===== config.mk =====
export PLATFORM = asap7
export DESIGN_NAME = pairing_cmd_sequencer
export DESIGN_NICKNAME = d
export VERILOG_FILES = /design/src/rtl/pairing_seq_pkg.sv /design/src/rtl/pairing_cmd_sequencer_loop_ctrl.sv /design/src/rtl/pairing_cmd_sequencer.sv
export SDC_FILE = /design/constraint.sdc
export NUM_CORES = 1
export LEC_CHECK = 0
export BUFFER_PORTS_ARGS = -buffer_cell BUFx2_ASAP7_75t_R
export CAP_MARGIN = 20
export CORE_ASPECT_RATIO = 0.9
export CORE_MARGIN = 1
export CORE_UTILIZATION = 45
export CORNER = TC
export CTS_CLUSTER_SIZE = 24
export DETAILED_ROUTE_END_ITERATION = 7
export GPL_TIMING_DRIVEN = 0
export PLACE_DENSITY = 0.65
export SYNTH_ARGS = -nofsm -noshare
export SYNTH_HDL_FRONTEND = slang
export SYNTH_HIERARCHICAL = 1
export SYNTH_MINIMUM_KEEP_SIZE = 0
export SYNTH_SLANG_ARGS = --single-unit

===== constraint.sdc =====
# times in ps, capacitances in fF
create_clock -name clk -period 1060 [get_ports clk]
set_input_delay 106 -clock clk [delete_from_list [all_inputs] [get_ports clk]]
set_output_delay 106 -clock clk [all_outputs]
set_load 2 [all_outputs]

===== src/rtl/pairing_seq_pkg.sv =====
// Shared codes, widths and constants for the pairing command sequencer.
package pairing_seq_pkg;

  localparam int unsigned MODE_W_DEF = 4;
  localparam int unsigned ADDR_W_DEF = 8;
  localparam int unsigned PC_W_DEF   = 10;
  localparam int unsigned IDX_W      = 6;
  localparam int unsigned WDOG_W     = 20;

  // BLS12-381 |x|; bit i is consulted at loop index i.
  localparam logic [63:0]       BLS_LOOP_PATTERN = 64'hd201000000010000;
  localparam logic [WDOG_W-1:0] WDOG_MAX_DEF     = 20'hFFFFF;

  typedef enum logic [1:0] {
    INSTR_EXEC       = 2'b00,
    INSTR_LOOP_BEGIN = 2'b01,
    INSTR_LOOP_END   = 2'b10,
    INSTR_HALT       = 2'b11
  } instr_type_e;

  typedef enum logic [1:0] {
    IM_IDLE             = 2'b00,
    IM_INPUT_COORD_CORE = 2'b01,
    IM_REF_RESULT       = 2'b10,
    IM_EXEC_CORE        = 2'b11
  } inputmode_e;

  typedef enum logic [2:0] {
    S_IDLE   = 3'd0,
    S_FETCH  = 3'd1,
    S_DECODE = 3'd2,
    S_ISSUE  = 3'd3,
    S_GAP    = 3'd4,
    S_HALTED = 3'd5
  } seq_state_e;

  // Command word is {mode, opr1, opr2, ret}.
  function automatic int unsigned cmd_width(input int unsigned mode_w, input int unsigned addr_w);
    return mode_w + 3 * addr_w;
  endfunction

  // ROM word is {type[1:0], cond, cmd}.
  function automatic int unsigned rom_cond_pos(input int unsigned cmd_w);
    return cmd_w;
  endfunction

  function automatic int unsigned rom_type_lsb(input int unsigned cmd_w);
    return cmd_w + 1;
  endfunction

endpackage


===== src/rtl/pairing_cmd_sequencer_loop_ctrl.sv =====
// Single-level loop state: return address, iteration index and condition lookup.
module seq_loop_ctrl
  import pairing_seq_pkg::*;
#(
  parameter int unsigned PC_W         = PC_W_DEF,
  parameter logic [63:0] LOOP_PATTERN = BLS_LOOP_PATTERN
) (
  input  logic             clk,
  input  logic             rst_n,
  input  logic             clear,
  input  logic             begin_stb,
  input  logic [PC_W-1:0]  begin_pc,
  input  logic [IDX_W-1:0] begin_n,
  input  logic             end_stb,
  input  logic             query,
  input  logic             cond,
  output logic             in_loop,
  output logic [PC_W-1:0]  loop_pc,
  output logic             idx_zero_c,
  output logic             skip_c
);

  logic [IDX_W-1:0] idx_q;

  assign idx_zero_c = (idx_q == '0);
  // Conditional instruction is dropped when the pattern bit at the current index is 0.
  assign skip_c     = query & cond & in_loop & ~LOOP_PATTERN[idx_q];

  // Loop registers: open on begin, count down on end, close after index 0.
  always_ff @(posedge clk or negedge rst_n) begin
    if (!rst_n) begin
      in_loop <= 1'b0;
      loop_pc <= '0;
      idx_q   <= '0;
    end else if (clear) begin
      in_loop <= 1'b0;
      loop_pc <= '0;
      idx_q   <= '0;
    end else if (begin_stb) begin
      in_loop <= 1'b1;
      loop_pc <= begin_pc;
      idx_q   <= begin_n - IDX_W'(1);
    end else if (end_stb) begin
      if (idx_q == '0) begin
        in_loop <= 1'b0;
      end else begin
        idx_q <= idx_q - IDX_W'(1);
      end
    end
  end

endmodule


===== src/rtl/pairing_cmd_sequencer.sv =====
// Fetches ROM instructions and drives the pairing core command/input mode.
module pairing_cmd_sequencer
  import pairing_seq_pkg::*;
#(
  parameter int unsigned       MODE_W       = MODE_W_DEF,
  parameter int unsigned       ADDR_W       = ADDR_W_DEF,
  parameter int unsigned       PC_W         = PC_W_DEF,
  parameter logic [63:0]       LOOP_PATTERN = BLS_LOOP_PATTERN,
  parameter logic [WDOG_W-1:0] WDOG_MAX     = WDOG_MAX_DEF,
  localparam int unsigned      CMD_W        = cmd_width(MODE_W, ADDR_W)
) (
  input  logic               clk,
  input  logic               rst_n,
  input  logic               start,
  input  logic [PC_W-1:0]    start_pc,
  output logic [PC_W-1:0]    rom_addr,
  input  logic [CMD_W+2:0]   rom_data,
  input  logic [1:0]         host_inputmode,
  output logic [1:0]         core_inputmode,
  output logic [CMD_W-1:0]   core_cmd,
  input  logic               core_finished,
  output logic               busy,
  output logic               done,
  output logic               err
);

  localparam int unsigned      COND_POS  = rom_cond_pos(CMD_W);
  localparam int unsigned      TYPE_LSB  = rom_type_lsb(CMD_W);
  localparam logic [WDOG_W-1:0] WDOG_LAST = WDOG_MAX - WDOG_W'(1);

  seq_state_e          state_q, state_d;
  logic [PC_W-1:0]     pc_q, pc_d, pc_inc;
  logic [PC_W-1:0]     rom_addr_d;
  logic [CMD_W-1:0]    cmd_d;
  logic [1:0]          im_d;
  logic                busy_d, done_d, err_d;
  logic [WDOG_W-1:0]   wdog_q, wdog_d;
  logic                scan_q, scan_d;

  instr_type_e         r_type;
  logic                r_cond;
  logic [CMD_W-1:0]    r_cmd;

  logic                lc_clear, lc_begin, lc_end, lc_query;
  logic                in_loop, idx_zero_c, skip_c;
  logic [PC_W-1:0]     loop_pc;

  assign r_type = instr_type_e'(rom_data[TYPE_LSB +: 2]);
  assign r_cond = rom_data[COND_POS];
  assign r_cmd  = rom_data[CMD_W-1:0];
  assign pc_inc = pc_q + PC_W'(1);

  seq_loop_ctrl #(
    .PC_W         (PC_W),
    .LOOP_PATTERN (LOOP_PATTERN)
  ) u_loop (
    .clk        (clk),
    .rst_n      (rst_n),
    .clear      (lc_clear),
    .begin_stb  (lc_begin),
    .begin_pc   (pc_inc),
    .begin_n    (r_cmd[IDX_W-1:0]),
    .end_stb    (lc_end),
    .query      (lc_query),
    .cond       (r_cond),
    .in_loop    (in_loop),
    .loop_pc    (loop_pc),
    .idx_zero_c (idx_zero_c),
    .skip_c     (skip_c)
  );

  // State and registered outputs.
  always_ff @(posedge clk or negedge rst_n) begin
    if (!rst_n) begin
      state_q        <= S_IDLE;
      pc_q           <= '0;
      wdog_q         <= '0;
      scan_q         <= 1'b0;
      rom_addr       <= '0;
      core_cmd       <= '0;
      core_inputmode <= IM_IDLE;
      busy           <= 1'b0;
      done           <= 1'b0;
      err            <= 1'b0;
    end else begin
      state_q        <= state_d;
      pc_q           <= pc_d;
      wdog_q         <= wdog_d;
      scan_q         <= scan_d;
      rom_addr       <= rom_addr_d;
      core_cmd       <= cmd_d;
      core_inputmode <= im_d;
      busy           <= busy_d;
      done           <= done_d;
      err            <= err_d;
    end
  end

  // Next state, loop strobes and next output values.
  always_comb begin
    state_d  = state_q;
    pc_d     = pc_q;
    wdog_d   = wdog_q;
    scan_d   = scan_q;
    err_d    = err;
    cmd_d    = core_cmd;
    lc_clear = 1'b0;
    lc_begin = 1'b0;
    lc_end   = 1'b0;
    lc_query = 1'b0;

    case (state_q)
      S_IDLE: begin
        if (start) begin
          pc_d     = start_pc;
          err_d    = 1'b0;
          scan_d   = 1'b0;
          lc_clear = 1'b1;
          state_d  = S_FETCH;
        end
      end
      S_FETCH: state_d = S_DECODE;
      S_DECODE: begin
        case (r_type)
          INSTR_EXEC: begin
            lc_query = 1'b1;
            if (scan_q || skip_c) begin
              pc_d    = pc_inc;
              state_d = S_FETCH;
            end else begin
              cmd_d   = r_cmd;
              wdog_d  = '0;
              state_d = S_ISSUE;
            end
          end
          INSTR_LOOP_BEGIN: begin
            if (in_loop || scan_q) begin
              err_d   = 1'b1;
              state_d = S_HALTED;
            end else begin
              if (r_cmd[IDX_W-1:0] == '0) scan_d = 1'b1;
              else                        lc_begin = 1'b1;
              pc_d    = pc_inc;
              state_d = S_FETCH;
            end
          end
          INSTR_LOOP_END: begin
            if (scan_q) begin
              scan_d  = 1'b0;
              pc_d    = pc_inc;
              state_d = S_FETCH;
            end else if (!in_loop) begin
              err_d   = 1'b1;
              state_d = S_HALTED;
            end else begin
              lc_end  = 1'b1;
              pc_d    = idx_zero_c ? pc_inc : loop_pc;
              state_d = S_FETCH;
            end
          end
          INSTR_HALT: state_d = S_HALTED;
        endcase
      end
      S_ISSUE: begin
        if (core_finished) begin
          state_d = S_GAP;
        end else if (wdog_q == WDOG_LAST) begin
          err_d   = 1'b1;
          state_d = S_HALTED;
        end else begin
          wdog_d = wdog_q + WDOG_W'(1);
        end
      end
      S_GAP: begin
        pc_d    = pc_inc;
        state_d = S_FETCH;
      end
      S_HALTED: state_d = S_IDLE;
      default:  state_d = S_IDLE;
    endcase

    rom_addr_d = (state_d == S_FETCH) ? pc_d : rom_addr;
    if (state_d != S_ISSUE) cmd_d = '0;
    case (state_d)
      S_IDLE:  im_d = host_inputmode;
      S_ISSUE: im_d = IM_EXEC_CORE;
      default: im_d = IM_IDLE;
    endcase
    busy_d = (state_d == S_FETCH) || (state_d == S_DECODE) ||
             (state_d == S_ISSUE) || (state_d == S_GAP);
    done_d = (state_d == S_HALTED);
  end

endmodule


==> reports/results.ini, run 1 <==
[grt]
grt_pass1_wl_um = 2870
grt-ovfl-total = 0
grt_max_degree = 36
first_global_vias = 5951
grtUsageTotal = 0.0931

[floorplan]
die_area_um2 = 236
boundaryPins = 90
die_h_um = 14.7
placementRows = 46
core_um2 = 174
die_w_um = 16.1
start_util = 0.461

[synth]
async_reset_ff_frac = 1.00
synth_cells = 580
yosysWarnings = 33
yosysTopAreaCell = DFFASRHQNx1
synth_top_cells_by_area = DFFASRHQNx1, AO32x1, INVx1, AND3x1, AND2x2
synth.distinct_cells = 35
synth.avg_cell_area_um2 = 0.139
synth_top_cell_area_share = 0.443
syn-cell-area_um2 = 80.4
synth_seq_cells = 94
yosysSeqAreaShare = 0.443
ys.flop_type = DFFASRHQNx1

[setup_path]
max_stage_delay_ps = 60
ff2ff_path_depth = 14
worstReg2RegEnd = rom_addr[7]$_DFFE_PN0P_
cp_top_family = buffers and inverters
critical-path-slowest-cell = DFFASRHQNx1
r2r-start = state_q[1]$_DFF_PN0_
worst-path-buf-inv = 6
critPathArrivalTime_ps = 573
rrSetupSlack_ps = 539
crit_path_start = state_q[1]$_DFF_PN0_
critPathRequiredTime_ps = 1112
path_class = reg -> reg
start_kind = register
endpoint_kind = register
cp_common_cell = BUFx2
crit_chain = BUFx2 -> INVx1 -> AND3x1 -> BUFx2 -> BUFx2 -> AND2x2 -> AND4x1 -> INVx1 -> AND3x1 -> OR2x2 -> AO21x1 -> BUFx2 -> NAND2x1 -> OA21x2
critPathMaxFanout = 10

[pwr]
p_leak_nw = 67.9
combPwrFrac = 0.522
pwr-share-clk = 0.129
seq_power_share = 0.349
p_int_w = 0.000281
switching_share = 0.416
power_per_cell_area_mw_per_mm2 = 5000
p_total_w = 0.000481
switching_power_w = 0.000200
peakVddDrop_uv = 1230

[placed_design]
io_buffers = 88
routabilityCongestion = 0.585
place_hpwl_um = 1330

[drt]
drtIter0Drc = 175
ant_nets = 0
firstDrtPassIters = 6
wire_per_inst_um = 2.04
routed_via_density = 7.19
vias = 6255
drc = 0
totalWireLength_um = 1780

[finish]
final_cell_mix = BUFx2, DFFASRHQNx1, TIEHIx1, INVx1, AND3x1
drive_gt1_frac = 0.326
fin_nets = 820
n_antenna_cell = 0
area_growth_pct = 19.8
final_common_cell = BUFx2

[sta]
fin_crit_ps = 521
rsz0062_at_grt = no
fin_crit_sh = 0.492
setup_viol = 0
finClkSkew_ps = 5.19
slew_viol_final = 0
worst_pin_slew_ps = 105
fmax_mhz = 1920
relSlewSlack = 0.671
final-hold-violation-count = 0
finalSetupTns_ps = 0

[cts]
cts_setup_buffers = 0
cts_root_buf = BUFx4
cts_buffer_depth = 2
numCtsBuffers = 9
cts_hold_buf = 0
post_cts_resize_count = 0
htreeDepth = 3
cts_tree = built
cts.sinks = 94
clk_pin_slew_ps = 31
worstSkewPairLatency_ps = 68

[run_status]
status = finished clean

[job]
maxCapViolations = 0

[min_path]
hold_path_class = in -> async

[stage by stage]
step	worst slack (ps)	util	cells	instance area (um2)	hold slack (ps)
final	539	0.552	870	96.3	38.0
after global routing	514	0.552	870	96.3	35.9
after CTS	540	0.552	870	96.3	39.7
after detailed placement	549	0.540	854	94.1	59.6
after global placement	551	0.536	852	93.5	58.4
after floorplan	609	-	672	84.4	56.3
[area by class of cell]
cell class                 count  area [um2]
tie                           94        4.11
inverter                      87        3.81
buffer                        40        3.18
tap                           92        2.68
multi-input combinational    357        37.6
clock inverter                 6        1.05
fill                         921        78.1
timing repair buffer          90        7.07
clock buffer                  10        1.09
sequential                    94        35.6
[how the worst max path moves through the flow]
stage	endpoint	slack, ps	depth (start not counted)
final	rom_addr[7]$_DFFE_PN0P_	539	14
after detailed placement	rom_addr[7]$_DFFE_PN0P_	549	14
after global routing	rom_addr[7]$_DFFE_PN0P_	514	14
after CTS	rom_addr[7]$_DFFE_PN0P_	540	14
after floorplan	wdog_q[3]$_DFFE_PN0P_	609	14
after global placement	rom_addr[2]$_DFFE_PN0P_	551	14
[cells by family after synthesis]
kind of cell | Yosys count | synth area share
AND/OR/NAND/NOR | 194 | 0.226
other | 2 | 0.00109
buffers and inverters | 127 | 0.0869
flip-flops | 94 | 0.443
XOR/XNOR | 18 | 0.0361
AO/OA/AOI/OAI | 145 | 0.207
[flip-flops by register name (all words and copies together) (netlist names)]
register        cells
done                1
u_loop/loop_pc     10
core_inputmode      2
scan_q              1
err                 1
rom_addr           10
pc_q               10
busy                1
u_loop/idx_q        6
core_cmd           28
state_q             3
wdog_q             20
u_loop/in_loop      1
[routing by layer]
metal  share of wire  GRT usage  wire (um)  vias up
M1                 -          -          -     2331
M2              0.36      0.203        646     3447
M3              0.50      0.192        890      393
M4             0.093     0.0305        165       84
M5             0.042     0.0276         74        0
M6                 0          0          0        0
M7                 0          0          0        -
[power by group through the flow]
| stage | clock network, W | registers (W) | logic (W) |
|---|---|---|---|
| final | 0.0000622 | 0.000168 | 0.000251 |
| after global routing | 0.0000664 | 0.000170 | 0.000263 |
| after CTS | 0.0000632 | 0.000168 | 0.000251 |
| after detailed placement | 0 | 0.000170 | 0.000250 |
| after global placement | 0 | 0.000170 | 0.000247 |
| after floorplan | 0 | 0.000166 | 0.000209 |
[cell usage after synthesis (2+ instances only)]
library cell / number
AND2x2: 32
AND3x1: 36
AND4x1: 8
AND5x1: 5
AO21x1: 28
AO221x1: 9
AO222x2: 2
AO22x1: 2
AO32x1: 34
AOI21x1: 5
AOI221x1: 2
BUFx2: 34
BUFx3: 3
BUFx6f: 3
DFFASRHQNx1: 94
INVx1: 87
NAND2x1: 30
NOR2x1: 16
NOR3x1: 4
OA211x2: 19
OA21x2: 24
OAI21x1: 14
OAI22x1: 3
OR2x2: 10
OR3x1: 23
OR4x1: 21
OR5x1: 8
TIEHIx1: 2
XNOR2x2: 6
XOR2x2: 11
Note: power is estimated with default switching activity, not from simulation.
==> run 2: changes to the inputs <==
==> constraint.sdc (replaced) <==
# times in ps, capacitances in fF
create_clock -name clk -period 500 [get_ports clk]
set_input_delay 50 -clock clk [delete_from_list [all_inputs] [get_ports clk]]
set_output_delay 50 -clock clk [all_outputs]
set_load 2 [all_outputs]
==> run 2 against run 1 <==
- sequential share of layout area decreased by 0.83 points
- cell area is 2.3% higher
- critical path depth is the same
- count of clock-buffer cells in the layout did not move
- non-clock buffer count is 29 higher
- die area unchanged
- global-route usage up 0.10 points
- final cell count up 3.3%
- combinational power rose by 110%
- critical path type unchanged
==> reports/results.ini, run 2 (synthesis results as in run 1) <==
[run_status]
status = finished clean  ; unchanged

[grt]
grt-ovfl-total = 0  ; unchanged
first_global_vias = 6079  ; was 5,951
grt_pass1_wl_um = 2910  ; was 2870 um
grt_max_degree = 36  ; unchanged
grtUsageTotal = 0.0941  ; was 0.0931

[setup_path]
max_stage_delay_ps = 59  ; was 60 ps
critPathMaxFanout = 10  ; unchanged
path_class = reg -> reg  ; unchanged
endpoint_kind = register  ; unchanged
start_kind = register  ; unchanged
cp_top_family = simple AND/OR/NAND/NOR gates  ; was buffers and inverters
crit_chain = BUFx2 -> INVx2 -> AND3x2 -> BUFx3 -> BUFx3 -> AND2x2 -> AND4x1 -> INVx1 -> AND3x1 -> NAND2x1 -> OA21x2 -> BUFx2 -> OR5x1 -> AND3x1  ; was BUFx2 -> INVx1 -> AND3x1 -> BUFx2 -> BUFx2 -> AND2x2 -> AND4x1 -> INVx1 -> AND3x1 -> OR2x2 -> AO21x1 -> BUFx2 -> NAND2x1 -> OA21x2
critical-path-slowest-cell = DFFASRHQNx1  ; unchanged
worst-path-buf-inv = 6  ; unchanged
critPathRequiredTime_ps = 551  ; was 1112 ps
critPathArrivalTime_ps = 530  ; was 573 ps

[cts]
numCtsBuffers = 9  ; unchanged
cts_root_buf = BUFx4  ; unchanged
cts_setup_buffers = 0  ; unchanged
clk_pin_slew_ps = 31  ; about the same
htreeDepth = 3  ; unchanged
cts_tree = built  ; unchanged
cts_buffer_depth = 2  ; unchanged
cts.sinks = 94  ; unchanged
worstSkewPairLatency_ps = 68  ; about the same

[pwr]
peakVddDrop_uv = 2610  ; was 1230 uV
p_total_w = 0.00103  ; was 0.000481 W
p_int_w = 0.000601  ; was 0.000281 W
power_per_cell_area_mw_per_mm2 = 10400  ; was 5000 mW/mm2
seq_power_share = 0.346  ; was 0.349
switching_share = 0.415  ; was 0.416
p_leak_nw = 70.1  ; was 67.9 nW
pwr-share-clk = 0.129  ; about the same
combPwrFrac = 0.525  ; was 0.522
switching_power_w = 0.000426  ; was 0.000200 W

[sta]
rsz0062_at_grt = no  ; unchanged
relSlewSlack = 0.679  ; was 0.671
finClkSkew_ps = 4.64  ; was 5.19 ps
worst_pin_slew_ps = 103  ; was 105 ps
layout_setup_ws_ps = 20.9  ; was 539 ps
final-hold-violation-count = 0  ; unchanged
fmax_mhz = 2090  ; was 1920 MHz
setup_viol = 0  ; unchanged
slew_viol_final = 0  ; unchanged
fin_crit_sh = 0.958  ; was 0.492
fin_crit_ps = 479  ; was 521 ps

[drt]
drtIter0Drc = 208  ; was 175
routed-wl-m3_um = 902  ; was 890 um
vias = 6383  ; was 6,255
totalWireLength_um = 1800  ; was 1780 um
wire_per_inst_um = 2.00  ; was 2.04 um
ant_nets = 0  ; unchanged
drc = 0  ; unchanged
m2Wirelength_um = 671  ; was 646 um
firstDrtPassIters = 4  ; was 6
route.m4.wl_um = 149  ; was 165 um
routed_via_density = 7.10  ; was 7.19

[finish]
final_cell_mix = BUFx2, DFFASRHQNx1, TIEHIx1, INVx1, AND3x1  ; unchanged
stdcell_count = 899  ; was 870
nFillCells = 925  ; was 921
drive_gt1_frac = 0.356  ; was 0.326
reg_top3 = core_cmd: 28 flops, wdog_q: 20 flops  ; unchanged
final_area_um2 = 98.5  ; was 96.3 um2
fin_nets = 849  ; was 820
register_area_um2 = 35.6  ; unchanged
multiInputGateArea_um2 = 37.7  ; was 37.6 um2
top_register = core_cmd  ; unchanged
largest_reg_flops = 28  ; unchanged
n_antenna_cell = 0  ; unchanged
final_common_cell = BUFx2  ; unchanged
area_growth_pct = 22.6  ; was 19.8%

[min_path]
hold_path_class = in -> reg  ; was in -> async

[placed_design]
place_inst = 854  ; unchanged
pre_cts_ws_ps = -11.4  ; was 549 ps
routabilityCongestion = 0.585  ; unchanged
io_buffers = 88  ; unchanged
placed_area_um2 = 94.1  ; unchanged
place_hpwl_um = 1330  ; unchanged

[floorplan]
boundaryPins = 90  ; unchanged
start_util = 0.461  ; unchanged
die_h_um = 14.7  ; unchanged
die_w_um = 16.1  ; unchanged
core_um2 = 174  ; unchanged
die_area_um2 = 236  ; unchanged
placementRows = 46  ; unchanged

[job]
maxCapViolations = 0  ; unchanged

## run 2: cell types whose count changed in the layout (fill, tap and decap cells not counted)
cell	change
BUFx3	+3
AND3x1	-1
AND3x2	+1
OR3x1	-1
AND4x2	+1
BUFx2	+26
AND4x1	-1
INVx1	-1
INVx2	+1
OR3x2	+1
## run 2: cell type report
cell class	count	share of cell area
buffer	40	0.0327
clock buffer	10	0.0111
clock inverter	6	0.0107
inverter	87	0.0388
multi-input combinational	357	0.383
sequential	94	0.362
tap	92	0.0272
tie	94	0.0417
timing repair buffer	119	0.0933
## run 2: per-stage QoR
step	util	hold slack [ps]	TNS [ps]
after global routing	0.565	2.12	0
after CTS	0.563	0.889	0
after detailed placement	0.540	59.6	-93.2
final	0.565	6.08	0
after floorplan	-	28.8	0
after global placement	0.536	58.4	-74.5
## run 2: path summary, 6_finish.rpt
check                                      from                      end  slack, ps  cells after the start
max                        state_q[1]$_DFF_PN0_    wdog_q[3]$_DFFE_PN0P_         21                     14
min                                 rom_data[0]  core_cmd[0]$_DFFE_PN0P_          6                      2
max reg2reg                state_q[1]$_DFF_PN0_    wdog_q[3]$_DFFE_PN0P_         21                     14
min reg2reg                     err$_DFFE_PN0P_          err$_DFFE_PN0P_         58                      1
max in group asynchronous                 rst_n        pc_q[1]$_DFF_PN0_        402                      4
min in group asynchronous                 rst_n  core_cmd[2]$_DFFE_PN0P_         16                      3
## run 2: worst reg2reg max path: stages (launching register included)
cell	delay [ps]
DFFASRHQNx1	59
BUFx2	35
INVx2	21
AND3x2	42
BUFx3	34
BUFx3	33
AND2x2	23
AND4x1	33
INVx1	10
AND3x1	29
NAND2x1	22
OA21x2	24
BUFx2	36
OR5x1	38
AND3x1	27
## run 2: power groups by stage
stage	combinational [W]	clock, W	sequential (W)
final	0.000539	0.000132	0.000356
after global routing	0.000565	0.000141	0.000361
after CTS	0.000538	0.000134	0.000355
after detailed placement	0.000530	0	0.000361
after global placement	0.000524	0	0.000361
after floorplan	0.000443	0	0.000352
## run 2: what timing repair did
action,4_1_cts,5_1_grt
hold endpoints to repair,50,5
setup endpoints to repair,12,12
hold buffers,26,3
gates resized for setup,5,2
## run 2: layer usage
metal,global-route usage,share of wire
M7,0,0
M2,0.206,0.37
M4,0.0292,0.083
M5,0.0276,0.041
M3,0.195,0.50
M6,0,0
==> run 3: changes to the inputs <==
--- a/config.mk
+++ b/config.mk
@@ -9,12 +9,12 @@
 export CAP_MARGIN = 20
 export CORE_ASPECT_RATIO = 0.9
 export CORE_MARGIN = 1
-export CORE_UTILIZATION = 45
+export CORE_UTILIZATION = 36
 export CORNER = TC
 export CTS_CLUSTER_SIZE = 24
 export DETAILED_ROUTE_END_ITERATION = 7
-export GPL_TIMING_DRIVEN = 0
-export PLACE_DENSITY = 0.65
+export GPL_TIMING_DRIVEN = 1
+export PLACE_DENSITY = 0.54
 export SYNTH_ARGS = -nofsm -noshare
 export SYNTH_HDL_FRONTEND = slang
 export SYNTH_HIERARCHICAL = 1
==> constraint.sdc (replaced) <==
# times in ps, capacitances in fF
create_clock -name clk -period 460 [get_ports clk]
set_input_delay 46 -clock clk [delete_from_list [all_inputs] [get_ports clk]]
set_output_delay 46 -clock clk [all_outputs]
set_load 2 [all_outputs]
==> run 3 against run 2 <==
- routed wire length decreased by 0.39%
- cell area decreased by 1.9%
- fmax increased by 15%
- worst setup slack improved by 23 ps
- worst hold slack got worse by 2.0 ps
- critical path depth decreased by 3
- clock skew increased by 0.49 ps
- die area increased by 22%
- sequential power increased by 11%
- final cell count decreased by 1.6%
- largest cell class unchanged
- largest power group unchanged
==> reports/results.ini, run 3 (synthesis results as in run 1) <==
[pwr]
power_per_cell_area_mw_per_mm2 = 11300  ; was 10,400 mW/mm2
switching_power_w = 0.000458  ; was 0.000426 W
p_leak_nw = 66.3  ; was 70.1 nW
seq_power_share = 0.364  ; was 0.346
switching_share = 0.421  ; was 0.415
combPwrFrac = 0.503  ; was 0.525
pwr-share-clk = 0.132  ; was 0.129
peakVddDrop_uv = 4080  ; was 2610 uV
p_int_w = 0.000629  ; was 0.000601 W

[finish]
fin_nets = 823  ; was 849
top_register = core_cmd  ; unchanged
final_cell_mix = BUFx2, DFFASRHQNx1, TIEHIx1, INVx1, AND3x1  ; unchanged
largest_reg_flops = 28  ; unchanged
reg_top3 = core_cmd: 28 flops, wdog_q: 20 flops  ; unchanged
final_common_cell = BUFx2  ; unchanged
drive_gt1_frac = 0.329  ; was 0.356
stdcell_count = 885  ; was 899
register_area_um2 = 35.6  ; unchanged
n_antenna_cell = 0  ; unchanged
nFillCells = 1166  ; was 925
multiInputGateArea_um2 = 37.6  ; was 37.7 um2
area_growth_pct = 20.2  ; was 22.6%

[floorplan]
placementRows = 52  ; was 46
boundaryPins = 90  ; unchanged
die_h_um = 16.2  ; was 14.7 um
core_um2 = 221  ; was 174 um2
die_w_um = 17.7  ; was 16.1 um
die_area_um2 = 287  ; was 236 um2
start_util = 0.364  ; was 0.461

[placed_design]
routabilityCongestion = 0.557  ; was 0.585
place_hpwl_um = 1270  ; was 1330 um
place_inst = 840  ; was 854
io_buffers = 89  ; was 88

[grt]
first_global_vias = 5820  ; was 6,079
grt_max_degree = 54  ; was 36
grt-ovfl-total = 0  ; unchanged
grtUsageTotal = 0.0763  ; was 0.0941
grt_pass1_wl_um = 2890  ; was 2910 um

[sta]
fin_crit_sh = 0.905  ; was 0.958
rsz0062_at_grt = no  ; unchanged
fin_crit_ps = 416  ; was 479 ps
finalSetupTns_ps = 0  ; unchanged
relSlewSlack = 0.476  ; was 0.679
final-hold-violation-count = 0  ; unchanged
setup_viol = 0  ; unchanged
fmax_mhz = 2400  ; was 2090 MHz
worst_pin_slew_ps = 168  ; was 103 ps
slew_viol_final = 0  ; unchanged
finClkSkew_ps = 5.13  ; was 4.64 ps

[cts]
cts_root_buf = BUFx4  ; unchanged
post_cts_resize_count = 0  ; was 5
worstSkewPairLatency_ps = 68  ; about the same
cts_setup_buffers = 0  ; unchanged
cts_tree = built  ; unchanged
htreeDepth = 3  ; unchanged
cts.sinks = 94  ; unchanged
clk_pin_slew_ps = 31  ; about the same
numCtsBuffers = 9  ; unchanged
cts_buffer_depth = 2  ; unchanged

[setup_path]
critPathArrivalTime_ps = 482  ; was 530 ps
critical-path-slowest-cell = DFFASRHQNx1  ; unchanged
cp_top_family = simple AND/OR/NAND/NOR gates  ; unchanged
crit_chain = NOR3x1 -> AO21x1 -> NAND2x1 -> AO21x1 -> AND4x1 -> INVx1 -> AND3x1 -> OR3x1 -> AO221x1 -> OR3x1 -> OA21x2  ; was BUFx2 -> INVx2 -> AND3x2 -> BUFx3 -> BUFx3 -> AND2x2 -> AND4x1 -> INVx1 -> AND3x1 -> NAND2x1 -> OA21x2 -> BUFx2 -> OR5x1 -> AND3x1
start_kind = register  ; unchanged
max_stage_delay_ps = 95  ; was 59 ps
r2r-start = u_loop/idx_q[0]$_DFFE_PN0P_  ; was state_q[1]$_DFF_PN0_
path_class = reg -> reg  ; unchanged
crit_path_start = u_loop/idx_q[0]$_DFFE_PN0P_  ; was state_q[1]$_DFF_PN0_
endpoint_kind = register  ; unchanged
worst-path-buf-inv = 1  ; was 6
critPathMaxFanout = 9  ; was 10
critPathRequiredTime_ps = 525  ; was 551 ps

[drt]
ant_nets = 0  ; unchanged
route.m4.wl_um = 95  ; was 149 um
m2Wirelength_um = 721  ; was 671 um
drtIter0Drc = 204  ; was 208
drc = 0  ; unchanged
firstDrtPassIters = 4  ; unchanged
routed-wl-m3_um = 894  ; was 902 um
wire_per_inst_um = 2.02  ; was 2.00 um
vias = 6278  ; was 6,383
routed_via_density = 7.09  ; was 7.10
totalWireLength_um = 1790  ; was 1800 um
routed.top_layer = M5  ; unchanged

[job]
maxCapViolations = 0  ; unchanged

[min_path]
hold_path_class = in -> async  ; was in -> reg

[run_status]
status = finished clean  ; unchanged

run 3: cell count changes in the layout (fill, tap and decap cells not counted), moves of 2 or more:
cell / before / now
CKINVDCx6p67: 0 / 3
CKINVDCx5p33: 2 / 0
INVx4: 0 / 2
BUFx3: 7 / 15
BUFx16f: 2 / 0
BUFx2: 147 / 117
BUFx6f: 3 / 1
run 3: layout make-up:
cell class / count / area share
clock inverter: 7 / 0.0149
inverter: 87 / 0.0394
clock buffer: 9 / 0.00951
sequential: 94 / 0.369
tie: 94 / 0.0426
timing repair buffer: 133 / 0.103
multi-input combinational: 357 / 0.390
tap: 104 / 0.0314
run 3: worst paths after layout:
| check | endpoint | slack, ps | depth (start not counted) |
|---|---|---|---|
| max in group asynchronous | wdog_q[10]$_DFFE_PN0P_ | 345 | 3 |
| worst max register to register | rom_addr[4]$_DFFE_PN0P_ | 44 | 11 |
| worst min register to register | wdog_q[4]$_DFFE_PN0P_ | 62 | 1 |
| worst min-delay path | u_loop/idx_q[3]$_DFFE_PN0P_ | 4 | 2 |
| worst max-delay path | rom_addr[4]$_DFFE_PN0P_ | 44 | 11 |
| min in group clk | core_cmd[5]$_DFFE_PN0P_ | 5 | 2 |
run 3: timing repair:
action / in CTS / in global routing
hold buffers: 29 / 0
setup endpoints to repair: 0 / 0
hold endpoints to repair: 69 / 0
run 3: routing by layer:
| metal | up-vias | GRT usage |
|---|---|---|
| M1 | 2337 | - |
| M6 | 0 | 0 |
| M3 | 307 | 0.151 |
| M2 | 3558 | 0.176 |
| M5 | 0 | 0.0272 |
| M4 | 76 | 0.0199 |
| M7 | - | 0 |
run 3: worst register-to-register path: stages (launching register included):
cell and delay (ps):
DFFASRHQNx1 95, NOR3x1 31, AO21x1 28, NAND2x1 12, AO21x1 21, AND4x1 35, INVx1 10, AND3x1 25
OR3x1 57, AO221x1 43, OR3x1 31, OA21x2 26
run 3: per-stage QoR:
stage,setup slack [ps],util,instance area [um2],total power (W),hold slack [ps]
2_1_floorplan,9.20,-,84.4,0.000864,24.8
3_3_place_gp,60.9,0.417,92.1,0.000943,63.0
3_5_place_dp,52.2,0.417,92.1,0.000945,63.0
4_1_cts,48.1,0.438,96.6,0.00109,1.33
5_1_grt,35.4,0.438,96.6,0.00113,0.297
6_report,43.7,0.438,96.6,0.00109,4.07
run 3: power groups by stage:
stage / logic, W / clock network, W / registers, W
6_report: 0.000548 / 0.000144 / 0.000396
5_1_grt: 0.000577 / 0.000153 / 0.000403
4_1_cts: 0.000549 / 0.000148 / 0.000396
3_5_place_dp: 0.000542 / 0 / 0.000402
3_3_place_gp: 0.000540 / 0 / 0.000403
2_1_floorplan: 0.000482 / 0 / 0.000383
